File: src/rtl/dm_pkg.sv
// Shared definitions for the data-memory access controller: size codes,
// error codes and the controller FSM encoding.
package dm_pkg;

    typedef enum logic [1:0] {
        SZ_BYTE = 2'b00,
        SZ_HALF = 2'b01,
        SZ_WORD = 2'b10,
        SZ_BAD  = 2'b11
    } size_e;

    typedef enum logic [1:0] {
        ERR_NONE  = 2'b00,
        ERR_ALIGN = 2'b01,
        ERR_RANGE = 2'b10,
        ERR_SIZE  = 2'b11
    } err_e;

    typedef enum logic [1:0] {
        ST_IDLE   = 2'b00,
        ST_ACCESS = 2'b01,
        ST_DONE   = 2'b10
    } state_e;

endpackage

File: src/rtl/dm_be_gen.sv
// Byte-enable and alignment decode for a (size, low offset) pair; purely
// combinational so it can be shared with other bus-side blocks.
module dm_be_gen
    import dm_pkg::*;
(
    input  logic [1:0] size,
    input  logic [1:0] off,
    output logic [3:0] be,
    output logic       misaligned
);

    // Lane selection and alignment check per access size
    always_comb begin
        be         = 4'b0000;
        misaligned = 1'b0;
        case (size)
            SZ_BYTE: begin
                be         = 4'b0001 << off;
                misaligned = 1'b0;
            end
            SZ_HALF: begin
                be         = off[1] ? 4'b1100 : 4'b0011;
                misaligned = off[0];
            end
            SZ_WORD: begin
                be         = 4'b1111;
                misaligned = |off;
            end
            default: begin
                be         = 4'b0000;
                misaligned = 1'b0;
            end
        endcase
    end

endmodule

File: src/rtl/dm_ctrl.sv
// Load/store controller in front of the data memory: validates a request,
// drives one memory access cycle and reports completion with a done pulse.
module dm_ctrl
    import dm_pkg::*;
#(
    parameter logic [31:0] DM_BASE  = 32'h0000_0000,
    parameter int          DM_WORDS = 1024,
    localparam int         AW       = $clog2(DM_WORDS)
) (
    input  logic          clk,
    input  logic          rst_n,
    input  logic          req,
    input  logic          we,
    input  logic [1:0]    size,
    input  logic          sign,
    input  logic [31:0]   addr,
    input  logic [31:0]   wdata,
    output logic          busy,
    output logic          done,
    output logic          err,
    output logic [1:0]    err_code,
    output logic [31:0]   rdata,
    output logic [AW-1:0] dm_addr,
    output logic [3:0]    dm_be,
    output logic [31:0]   dm_din,
    output logic          dm_wr,
    output logic          dm_signed,
    input  logic [31:0]   dm_dout
);

    localparam logic [31:0] DM_BYTES = 32'(4 * DM_WORDS);

    state_e        state_r, state_s;
    logic [31:0]   offset_s;
    logic [3:0]    be_s;
    logic          mis_s;
    logic          accept_s;
    logic          err_s;
    err_e          code_s;

    logic          busy_r, done_r, err_r;
    err_e          err_code_r;
    logic [31:0]   rdata_r;
    logic [AW-1:0] dm_addr_r;
    logic [3:0]    dm_be_r;
    logic [31:0]   dm_din_r;
    logic          dm_wr_r, dm_signed_r;

    // Addresses below the base wrap to large offsets and so fail the range check
    assign offset_s = addr - DM_BASE;

    dm_be_gen u_be_gen (
        .size       (size),
        .off        (offset_s[1:0]),
        .be         (be_s),
        .misaligned (mis_s)
    );

    // Next-state and request classification
    always_comb begin
        state_s  = state_r;
        accept_s = 1'b0;
        err_s    = 1'b0;
        code_s   = ERR_NONE;
        case (state_r)
            ST_IDLE: begin
                if (req) begin
                    if (size == SZ_BAD) begin
                        err_s  = 1'b1;
                        code_s = ERR_SIZE;
                    end else if (mis_s) begin
                        err_s  = 1'b1;
                        code_s = ERR_ALIGN;
                    end else if (offset_s >= DM_BYTES) begin
                        err_s  = 1'b1;
                        code_s = ERR_RANGE;
                    end else begin
                        accept_s = 1'b1;
                    end
                    state_s = err_s ? ST_DONE : ST_ACCESS;
                end else begin
                    state_s = ST_IDLE;
                end
            end
            ST_ACCESS: state_s = ST_DONE;
            ST_DONE:   state_s = ST_IDLE;
            default:   state_s = ST_IDLE;
        endcase
    end

    // FSM state register
    always_ff @(posedge clk or negedge rst_n) begin
        if (!rst_n) begin
            state_r <= ST_IDLE;
        end else begin
            state_r <= state_s;
        end
    end

    // Handshake outputs; err is only ever raised from IDLE so it pulses with done
    always_ff @(posedge clk or negedge rst_n) begin
        if (!rst_n) begin
            busy_r     <= 1'b0;
            done_r     <= 1'b0;
            err_r      <= 1'b0;
            err_code_r <= ERR_NONE;
        end else begin
            busy_r     <= (state_s != ST_IDLE);
            done_r     <= (state_s == ST_DONE);
            err_r      <= err_s;
            err_code_r <= code_s;
        end
    end

    // Memory-side registers and MDR capture
    always_ff @(posedge clk or negedge rst_n) begin
        if (!rst_n) begin
            rdata_r     <= 32'h0000_0000;
            dm_addr_r   <= '0;
            dm_be_r     <= 4'b0000;
            dm_din_r    <= 32'h0000_0000;
            dm_wr_r     <= 1'b0;
            dm_signed_r <= 1'b0;
        end else if (accept_s) begin
            dm_addr_r   <= offset_s[AW+1:2];
            dm_be_r     <= be_s;
            dm_din_r    <= wdata;
            dm_wr_r     <= we;
            dm_signed_r <= sign;
        end else if (state_r == ST_ACCESS) begin
            // dm_wr_r still reflects the request direction during ACCESS
            if (!dm_wr_r) begin
                rdata_r <= dm_dout;
            end
            dm_wr_r <= 1'b0;
            dm_be_r <= 4'b0000;
        end
    end

    assign busy      = busy_r;
    assign done      = done_r;
    assign err       = err_r;
    assign err_code  = err_code_r;
    assign rdata     = rdata_r;
    assign dm_addr   = dm_addr_r;
    assign dm_be     = dm_be_r;
    assign dm_din    = dm_din_r;
    assign dm_wr     = dm_wr_r;
    assign dm_signed = dm_signed_r;

endmodule
File: config.mk
export PLATFORM = asap7
export DESIGN_NAME = dm_ctrl
export DESIGN_NICKNAME = d
export VERILOG_FILES = /design/src/rtl/dm_pkg.sv /design/src/rtl/dm_be_gen.sv /design/src/rtl/dm_ctrl.sv
export SDC_FILE = /design/constraint.sdc
export NUM_CORES = 1
export LEC_CHECK = 0
export BUFFER_PORTS_ARGS = -buffer_cell BUFx2_ASAP7_75t_R
export CAP_MARGIN = 20
export CORE_MARGIN = 1
export CORE_UTILIZATION = 49
export CORNER = BC
export CTS_CLUSTER_DIAMETER = 25
export DETAILED_ROUTE_END_ITERATION = 10
export GPL_TIMING_DRIVEN = 0
export PLACE_DENSITY = 0.82
export SLEW_MARGIN = 20
export SYNTH_ARGS = -nofsm -noshare
export SYNTH_HDL_FRONTEND = slang
export SYNTH_SLANG_ARGS = --single-unit
File: constraint.sdc
# times in ps, capacitances in fF
create_clock -name clk -period 240 [get_ports clk]
set_input_delay 24 -clock clk [delete_from_list [all_inputs] [get_ports clk]]
set_output_delay 24 -clock clk [all_outputs]
set_load 3 [all_outputs]
=== Yosys cells after proc, flatten, opt, wreduce, memory -nomap -nowiden ===
Index checks and enable logic that the tools add are counted.

* Mux-type cells: 27
* Bitwise gates (word level): 2
* Shifts and indexed selects: 1
* Order comparisons: 1
* Reduce and logical (&&, ||, !) cells: 6
* Equal/unequal tests: 5

{| class="wikitable"
|+ Operators by type and width
! kind !! number
|-
| 32-bit by 13-bit >= comparator with 1-bit output (second input constant) || 1
|-
| 1-bit two-way mux || 14
|-
| 2-bit two-way mux || 7
|-
| 4-bit two-way mux || 3
|-
| 4-bit case mux with 3 select lines || 1
|-
| 2-bit equality test (second input constant) || 3
|-
| 2-bit by 1-bit equality test with 1-bit output (second input constant) || 2
|-
| 2-bit logical NOT || 2
|-
| 2-bit case mux with 2 select lines || 1
|-
| 2-bit nonzero test || 2
|-
| 1-bit by 2-bit << shifter with 4-bit output (first input constant) || 1
|-
| 3-bit AND reduction || 1
|-
| 1-bit NOT || 2
|-
| 1-bit case mux with 2 select lines || 1
|-
| 2-bit OR reduction || 1
|}

* Flip-flop bits (word level): 87
* Word-level logic and storage cells: 53

=== Longest topological paths before layout ===
Gate-level depths: netlist of the first run.

* Word-level depth: 10
* Gate-level depth with buffers: 7
* Depth with buffers taken out: 5

=== Cells and area by module ===
From an unflattened synthesis of the first run, not the netlist that was laid out.

* Cell total of the unflattened synthesis: 394
* Area total of the unflattened synthesis: 56.789 µm²

{| class="wikitable"
|+ By module, submodules not included
! module !! area each (µm²) !! sequential area each (µm²) !! times used !! cells an instance
|-
| dm_ctrl || 55.491 || 32.601 || 1 || 380
|-
| dm_be_gen || 1.298 || 0.000 || 1 || 14
|}

=== Least setup slack after synthesis of the first run ===
No wires, ideal clock.

* Path type: input to register
* Start: input port addr[18]
* End: register dm_din_r[20], in the netlist dm_din[20]
* Stages: 7
* Arrival time: 179.2 ps
* Buffers on the path: 2
* Slack: 46.2 ps
* Required time: 225.4 ps
* Library setup time: 14.6 ps
* Cells stage by stage: OR4x1 -> OR5x1 -> OR4x1 -> BUFx6f -> BUFx4f -> NAND2x1 -> OA21x2

* Longest elaborated chain between the ends: 6

{| class="wikitable"
|+ RTL lines
! element !! line !! RTL
|-
| from (decl) || dm_ctrl.sv:16 || <nowiki>input logic [31:0] addr,</nowiki>
|-
| 32-bit by 13-bit >= comparator with 1-bit output || dm_ctrl.sv:74 || <nowiki>end else if (offset_s >= DM_BYTES) begin</nowiki>
|-
| 1-bit two-way mux || dm_ctrl.sv:74 ||
|-
| 1-bit two-way mux || dm_ctrl.sv:71 || <nowiki>end else if (mis_s) begin</nowiki>
|-
| 1-bit two-way mux || dm_ctrl.sv:68 || <nowiki>if (size == SZ_BAD) begin</nowiki>
|-
| 1-bit two-way mux || dm_ctrl.sv:67 || <nowiki>if (req) begin</nowiki>
|-
| 1-bit two-way mux || dm_ctrl.sv:65 || <nowiki>case (state_r)</nowiki>
|-
| to (signal assigned) || dm_ctrl.sv:127 || <nowiki>dm_din_r <= wdata;</nowiki>
|-
| to (decl) || dm_ctrl.sv:46 || <nowiki>logic [31:0] dm_din_r;</nowiki>
|}

No other way between the ends.
A chain may end at the register's enable or synchronous reset.

==> results.txt, run 1 <==
outcome - complete, no violations
Die Ht - 12.6 um
pre-CTS setup slack - 23.8 ps
Net Sw Power - 244 uW
via/cell ratio - 5.71
H-tree lvl count - 3
number of synthesized register bits - 86
fin crit period - 202 ps
Post-synth ARST share - 100%
total track usage - 11.4%
period utilisation layout - 84.2%
TritonCTS buffer count - 9
Synth Flop Type - DFFASRHQNx1
DR iter-0 viols - 45
Max-Cap Viols - 0
clock share of power - 44.5%
Syn Inst Count - 385
drt total wl - 1.48 mm
fmax - 4.95 GHz
sequential power share - 38.8%
TritonCTS clock tree - done
die area - 160 um2
WP data arrival - 236 ps
vias - 5009
fin. max-slew vios - 0
pwr dens - 9060 nW/um2
Core Footprint - 111 um2
Skew-Pair Late Insertion Delay - 46 ps
Comb pwr share - 16.7%
Rel. slew slack - 63.1%
CTS root buffer - BUFx2
critical path class - reg2reg
area share of the largest cell type after synthesis - 58.7%
Area contributors post-synth - DFFASRHQNx1 59%, AO21x1 12%, AND2x2 12%, INVx1 7.0%, OA21x2 2.8%
sequential fraction of the synthesis area - 58.7%
Fillers - 499
Final setup viols - 0
YS warnings - 1
GRT overflow - 0
Leakage - 0.0487 uW
Tightest Pin Transition - 118 ps
final net count - 898
cts repair resizes - 0
Die Width - 12.6 um
DR DRC count - 0
endpoints failing hold - 0
Antenna Nets Post-Route - 0
Pint - 541 uW
clk sinks - 86
most numerous cell in the Yosys netlist - INVx1
layout cell share with drive strength beyond 1 - 55.1%
RSZ-0062 raised after global routing - no
final HPWL from detailed placement - 1.01 mm
Post-synth top cells - 89 x INVx1, 86 x DFFASRHQNx1, 78 x AO21x1
Port Buffers - 187
setup TNS - 0 ps
Mapped Avg Cell Area - 0.144 um2
Post-Syn Area - 55.5 um2
Worst-path clk slew - 33 ps
first-pass GRT wire length - 2.35 mm
HP Class - in2reg
clock skew - 2.54 ps
ant diodes - 0
wire per inst - 1.68 um
Area Growth Syn to Fin - 56.1%
crit end category - flip-flop
DRT Pass-1 Iters - 3
switching part of the total - 31.1%
startpoint types - flip-flop
vias in the first global route - 5021
Ports - 188
CP max FO - 10
Cell Rows - 39
RD Place Congestion - 0.543
Distinct cells, synth - 19
WP data required - 274 ps
VDD IR max - 6210 uV
Final WS setup - 37.9 ps
Starting Density - 49.8%
deepest clock path buffer count - 2
area leader, netlist - DFFASRHQNx1
largest net degree at the start of global routing - 33
## metrics by stage
stage / instance area (um2) / util, % / hold slack [ps] / instances / power [uW]
after floorplan: 59.2 / - / 7.10 / 470 / 341
after global placement: 75.1 / 67.4 / 38.7 / 735 / 393
after detailed placement: 75.8 / 68.0 / 38.9 / 737 / 398
after CTS: 86.5 / 77.6 / 0.287 / 876 / 782
after global routing: 86.6 / 77.7 / 3.01 / 878 / 809
final: 86.6 / 77.7 / 7.21 / 878 / 785
## power groups by stage
stage / combinational (uW) / sequential, uW / clock [uW]
2_1_floorplan: 26.3 / 315 / 0
3_3_place_gp: 77.8 / 315 / 0
3_5_place_dp: 83.3 / 315 / 0
4_1_cts: 127 / 304 / 350
5_1_grt: 137 / 305 / 367
6_report: 131 / 304 / 349
## path summary, 6_finish.rpt
path                                   end  cells past startpoint      start  slack, ps
worst min-delay path            dm_din[13]                      4  wdata[13]          7
worst min register to register   rdata[11]                      2  rdata[11]         48
max in group asynchronous        rdata[28]                      4      rst_n        165
min in group asynchronous       dm_din[22]                      3      rst_n         10
worst max register to register  dm_din[23]                      7       done         38
worst max-delay path            dm_din[23]                      7       done         38
## cell usage in the layout (no fill, tap or decap)
master,n
TIEHIx1,86
OR4x1,5
OAI21x1,3
AO21x1,78
BUFx12,3
BUFx3,3
NAND2x1,2
OR5x1,1
BUFx4f,2
INVx3,2
BUFx8,1
INVx4,1
OR2x2,3
BUFx16f,2
BUFx6f,5
BUFx2,327
OA21x2,15
AND3x1,2
NOR2x1,4
AND2x2,76
DFFASRHQNx1,86
INVx1,89
INVx5,1
OR3x1,3
## worst max-delay path: stages (launching register included)
cell	delay (ps)
DFFASRHQNx1	56
AND3x1	25
INVx1	11
OR4x1	26
BUFx6f	18
INVx4	11
BUFx3	21
AO21x1	17
## flip-flops by register name, summed over array words and instances (netlist names)
signal / flops
dm_signed: 1
dm_din: 32
busy: 1
state_r: 1
dm_wr: 1
dm_addr: 10
rdata: 32
err: 1
err_code: 2
dm_be: 4
done: 1
## per-layer routing
metal,part of all wire [%],vias up,routed length [um],global-route usage [%]
M3,55,374,805,26.1
M7,0,-,0,0
M4,8.4,143,124,3.16
M1,-,1899,-,-
M5,7.9,0,116,5.43
M2,29,2593,430,21.0
M6,0,0,0,0
## cell families (layout without fill, tap and decap cells)
logic type	count (synthesis)	count (layout)	synth area share [%]
buffers and inverters	106	436	10.2
AND/OR/NAND/NOR	96	96	15.3
flip-flops	86	86	58.7
other	1	86	0.0788
AO/OA/AOI/OAI	96	96	15.7
## final cells by class
class	count	area (um2)	area share, %
sequential	86	32.6	37.6
timing repair buffer	314	23.4	27.0
multi-input combinational	192	17.2	19.9
inverter	90	3.98	4.59
tie	86	3.76	4.34
tap	78	2.27	2.62
buffer	16	1.66	1.92
clock buffer	13	1.53	1.77
clock inverter	3	0.248	0.286
## timing repair
item	CTS	global route
hold buffers	123	2
setup buffers	0	0
endpoints found under the hold margin	104	2
Power figures use the tool's default switching activity.
==> run 2: changes to the inputs <==
Settings changed: CORE_UTILIZATION 49 to 44, PLACE_DENSITY 0.82 to 0.77.
Clock period 240 ps to 172 ps, I/O delays scaled along.
==> run 2 against run 1 <==
Compared with the run above:
- the flow now finishes with violations (negative setup slack)
- worst setup slack worse by 48 ps
- clock power is 57% higher
- final area is 1.9% higher
- combinational power is 42% higher
- core utilization is 6.4 points lower
- non-clock buffer count is 7 higher
- hold slack worse by 3.2 ps
- power is 48% higher
- cell count is 1.3% higher
==> results.txt, run 2 (same netlist as run 1, synthesis figures left out) <==
outcome - complete, but fails checks
failing checks - negative setup slack
H-tree lvl count - 3
Die Ht - 13.2 um
Core Footprint - 124 um2
switching part of the total - 27.9%
via/cell ratio - 5.60
Worst-path clk slew - 19 ps
endpoints failing hold - 0
wire per inst - 1.62 um
CTS root buffer - BUFx4
GRT M4 Usage - 3.91%
Fillers - 587
DR iter-0 viols - 82
grt M3 use - 20.7%
HP Class - in2reg
RSZ-0062 raised after global routing - yes
WP data required - 207 ps
deepest clock path buffer count - 2
drt total wl - 1.44 mm
clock share of power - 47.3%
first-pass GRT wire length - 2.33 mm
Hold Path Cell Cnt - 4
Starting Density - 44.8%
fmax - 5.49 GHz
VDD IR max - 9560 uV
clock skew - 3.62 ps
die area - 175 um2
hold path startpoint - dm_dout[2]
CP max FO - 10
pwr dens - 13100 nW/um2
Final WS setup - -10.2 ps
critical path class - reg2reg
M2 Usage GRT - 20.6%
commonest cells after routing, fill and taps aside - 317 x BUFx2, 89 x INVx1, 86 x DFFASRHQNx1, 86 x TIEHIx1, 78 x AO21x1
vias in the first global route - 4988
Cell Rows - 41
CP max-delay cell - DFFASRHQNx1
Top Family by Delay on Critical Path - buffers and inverters
WP data arrival - 218 ps
Pint - 837 uW
Max-Cap Viols - 0
Net Sw Power - 323 uW
r2r endpoint - dm_be[3]
Rel. slew slack - 83.0%
RD Place Congestion - 0.554
Skew-Pair Late Insertion Delay - 47 ps
CP max stage delay - 45 ps
most used cell, CP - BUFx6f
gr busiest metal - M3
final instance area - 88.3 um2
period utilisation layout - 106%
TritonCTS clock tree - done
fin. max-slew vios - 0
CP bufs+invs - 4
Reg-to-Reg Start - done
largest net degree at the start of global routing - 36
total track usage - 10.2%
Antenna Nets Post-Route - 0
R2R Setup Slk - -10 ps
FF-to-FF path depth - 7
final HPWL from detailed placement - 1.02 mm
DR DRC count - 0
sequential power share - 36.7%
Leakage - 0.0508 uW
commonest non-fill, non-tap cell in the layout - BUFx2
Area Growth Syn to Fin - 59.1%
Post-DP Area - 76.3 um2
layout cell share with drive strength beyond 1 - 55.6%
TritonCTS buffer count - 9
ant diodes - 0
crit end category - flip-flop
Final setup viols - 48
startpoint types - flip-flop
Die Width - 13.2 um
fin crit period - 182 ps
Comb pwr share - 16.0%
DRT Pass-1 Iters - 4
vias - 4979
Port Buffers - 187
GRT overflow - 0
final net count - 905
Worst Hold End - rdata[2]
clk sinks - 86
Power, Total - 1160 uW
CP cell instances - AND3x1 > INVx1 > OR4x1 > BUFx6f > INVx6 > BUFx6f > OA21x2
Tightest Pin Transition - 54.3 ps
Ports - 188
-- run 2: cell types whose count changed in the layout (fill, tap and decap cells not counted), sizes merged --
| cell | delta |
|---|---|
| INV | -2 |
| BUF | +9 |
-- run 2: metrics by stage --
step                worst slack [ps]  TNS, ps  utilization [%]  hold WS, ps  std cells
floorplan                      -11.3     -412                -        0.297        470
CTS                            -10.3     -401             71.1         1.63        886
global placement               -27.2    -1142             61.1         32.0        739
global route                   -16.1     -641             71.4        0.458        889
finish                         -10.2     -373             71.4         3.98        889
detailed placement             -28.5    -1184             61.7         28.2        741
-- run 2: metal layers --
metal	share of wire, %	up-vias	wire length, um
M7	0	-	0
M6	0	8	0
M5	8.3	8	119
M4	10	135	150
M3	49	399	705
M2	32	2516	461
M1	-	1913	-
-- run 2: area by class of cell --
type,instances,area (um2),share of cell area (%)
timing repair buffer,321,24.0,27.2
sequential,86,32.6,36.9
clock inverter,1,0.0729,0.0825
multi-input combinational,192,17.4,19.7
buffer,16,2.06,2.33
inverter,90,4.01,4.54
tie,86,3.76,4.26
tap,82,2.39,2.71
clock buffer,15,2.04,2.31
-- run 2: worst max-delay path by stage --
stage | startpoint | end | cells after the start
2_1_floorplan | done | dm_be[1] | 7
3_3_place_gp | addr[18] | dm_be[3] | 8
3_5_place_dp | addr[18] | dm_be[3] | 8
4_1_cts | done | dm_be[3] | 7
5_1_grt | done | dm_din[18] | 7
6_report | done | dm_be[3] | 7
-- run 2: worst register-to-register path: stages, from the launching register on --
cell and delay (ps):
DFFASRHQNx1 45, AND3x1 23, INVx1 10, OR4x1 26
BUFx6f 18, INVx6 14, BUFx6f 16, OA21x2 19
-- run 2: power groups by stage --
stage | sequential [uW] | clock, uW | combinational (uW)
detailed placement | 439 | 0 | 117
global route | 425 | 582 | 195
floorplan | 439 | 0 | 36.7
CTS | 425 | 557 | 181
finish | 425 | 549 | 186
global placement | 439 | 0 | 109
-- run 2: repair_timing --
| item | in CTS | in global routing |
|---|---|---|
| hold buffers | 125 | 1 |
| gates resized for setup | 2 | 4 |
| endpoints found under the hold margin | 97 | 2 |
| setup buffers | 4 | 2 |
| pin swaps | 1 | 1 |
| endpoints found under the setup margin | 49 | 68 |
==> run 3: changes to the inputs <==
Settings changed: CORE_ASPECT_RATIO from default to 2.
==> run 3 against run 2 <==
Compared with the run above:
- clock-buffer cell count is 4 lower
- register-to-register slack worse by 3 ps
- worst setup slack worse by 2.5 ps
- sequential power hardly changed
- critical path type unchanged
- combinational power hardly changed
- maximum frequency is 1.4% lower
- sequential share of layout area is 0.30 points lower
- die area is 1.5% higher
- global-route usage is 0.065 points higher
- the run still ends with negative setup slack unresolved
- non-clock buffer count is 1 lower
- final area is 0.83% higher
- hold slack worse by 2.1 ps
==> results.txt, run 3 (same netlist as run 1, synthesis figures left out) <==
CTS root buffer - BUFx4
switching part of the total - 31.9%
drt total wl - 1.47 mm
fin crit period - 185 ps
R2R Setup Slk - -13 ps
Reg-to-Reg Start - done
CP max FO - 10
layout cell share with drive strength beyond 1 - 55.4%
DR DRC count - 0
Final WS setup - -12.7 ps
sequential cell area - 32.6 um2
first-pass GRT wire length - 2.34 mm
Pint - 738 uW
sequential power share - 39.2%
Placed Cells - 775
wire per inst - 1.60 um
VDD IR max - 4190 uV
Hold Path Cell Cnt - 3
pwr dens - 12200 nW/um2
Ports - 188
Fillers - 593
Rel. slew slack - 82.0%
TritonCTS buffer count - 9
FF-to-FF path depth - 7
final net count - 904
TritonCTS clock tree - done
deepest clock path buffer count - 2
clock share of power - 43.7%
WP data arrival - 220 ps
clock skew - 3.12 ps
Final setup viols - 46
commonest non-fill, non-tap cell in the layout - BUFx2
Net Sw Power - 345 uW
CP startpoint - done
ant diodes - 0
setup TNS - -470 ps
critical path class - reg2reg
Skew-Pair Late Insertion Delay - 47 ps
crit path to - dm_be[3]
r2r endpoint - dm_be[3]
commonest cells after routing, fill and taps aside - 316 x BUFx2, 89 x INVx1, 86 x DFFASRHQNx1, 86 x TIEHIx1, 78 x AO21x1
DR iter-0 viols - 82
final HPWL from detailed placement - 1.10 mm
largest net degree at the start of global routing - 36
outcome - complete, but fails checks
fmax - 5.42 GHz
Die Width - 9.94 um
Cell Rows - 58
startpoint types - flip-flop
Die Ht - 17.9 um
Core Footprint - 123 um2
Power, Total - 1080 uW
clk sinks - 86
RD Place Congestion - 0.546
via/cell ratio - 5.30
pre-CTS setup slack - -30.4 ps
H-tree lvl count - 3
Area Growth Syn to Fin - 60.5%
WP data required - 207 ps
Max-Cap Viols - 0
RSZ-0062 raised after global routing - yes
Multi-input gate area - 17.4 um2
endpoints failing hold - 0
Worst-path clk slew - 20 ps
Port Buffers - 187
period utilisation layout - 107%
failing checks - negative setup slack
vias - 4885
Comb pwr share - 17.1%
GRT overflow - 0
HP Class - in2reg
total track usage - 10.3%
Tightest Pin Transition - 57.5 ps
die area - 178 um2
DRT Pass-1 Iters - 4
Starting Density - 44.9%
non-filler cells in the finished layout - 921
fin. max-slew vios - 0
crit end category - flip-flop
Leakage - 0.0507 uW
Util after Layout - 72.1%
Antenna Nets Post-Route - 0
vias in the first global route - 5151
run 3: cell type report:
cell class | instances | area share, %
tie cells | 86 | 4.22
multi-input cells | 192 | 19.5
clock buffers | 11 | 1.49
inverters | 90 | 4.54
plain buffers | 16 | 2.57
flip-flops and latches | 86 | 36.6
well taps | 116 | 3.80
repair buffers | 320 | 26.8
clock inverters | 4 | 0.409
run 3: metal layers:
metal	vias to the layer above	track usage, %	wire (um)
M1	1910	-	-
M2	2525	17.6	426
M3	323	23.6	787
M4	127	3.63	137
M5	0	5.35	120
M6	0	0	0
M7	-	0	0
run 3: critical path, stage by stage (launching register included):
cell         delay (ps)
DFFASRHQNx1          45
AND3x1               24
INVx1                 9
OR4x1                26
BUFx6f               19
INVx8                12
BUFx12f              15
OA21x2               16
run 3: power groups by stage:
stage / Clock (uW) / Combinational, uW / Sequential, uW
floorplan: 0 / 36.7 / 439
global placement: 0 / 109 / 439
detailed placement: 0 / 117 / 439
CTS: 474 / 182 / 425
global route: 499 / 194 / 424
finish: 473 / 185 / 425
run 3: worst min-delay path by stage:
stage	startpoint	to	slack, ps
finish	addr[1]	err_code[0]	2
global route	dm_dout[6]	rdata[6]	0.3
CTS	addr[1]	err_code[0]	2
detailed placement	rst_n	dm_be[2]	27
global placement	addr[9]	dm_addr[7]	32
floorplan	rst_n	busy	0.3
run 3: what timing repair did:
item	in CTS	in global routing
setup buffers	4	1
hold endpoints to repair	96	2
endpoints found under the setup margin	49	67
hold buffers	125	1
gates resized for setup	2	6
pin swaps	1	2
run 3: through the flow:
step                hold WS [ps]  area (um2)
global placement            31.9        76.6
global route               0.299        89.0
CTS                         1.52        88.6
detailed placement          27.4        77.3
floorplan                  0.297        59.6
finish                      1.84        89.0
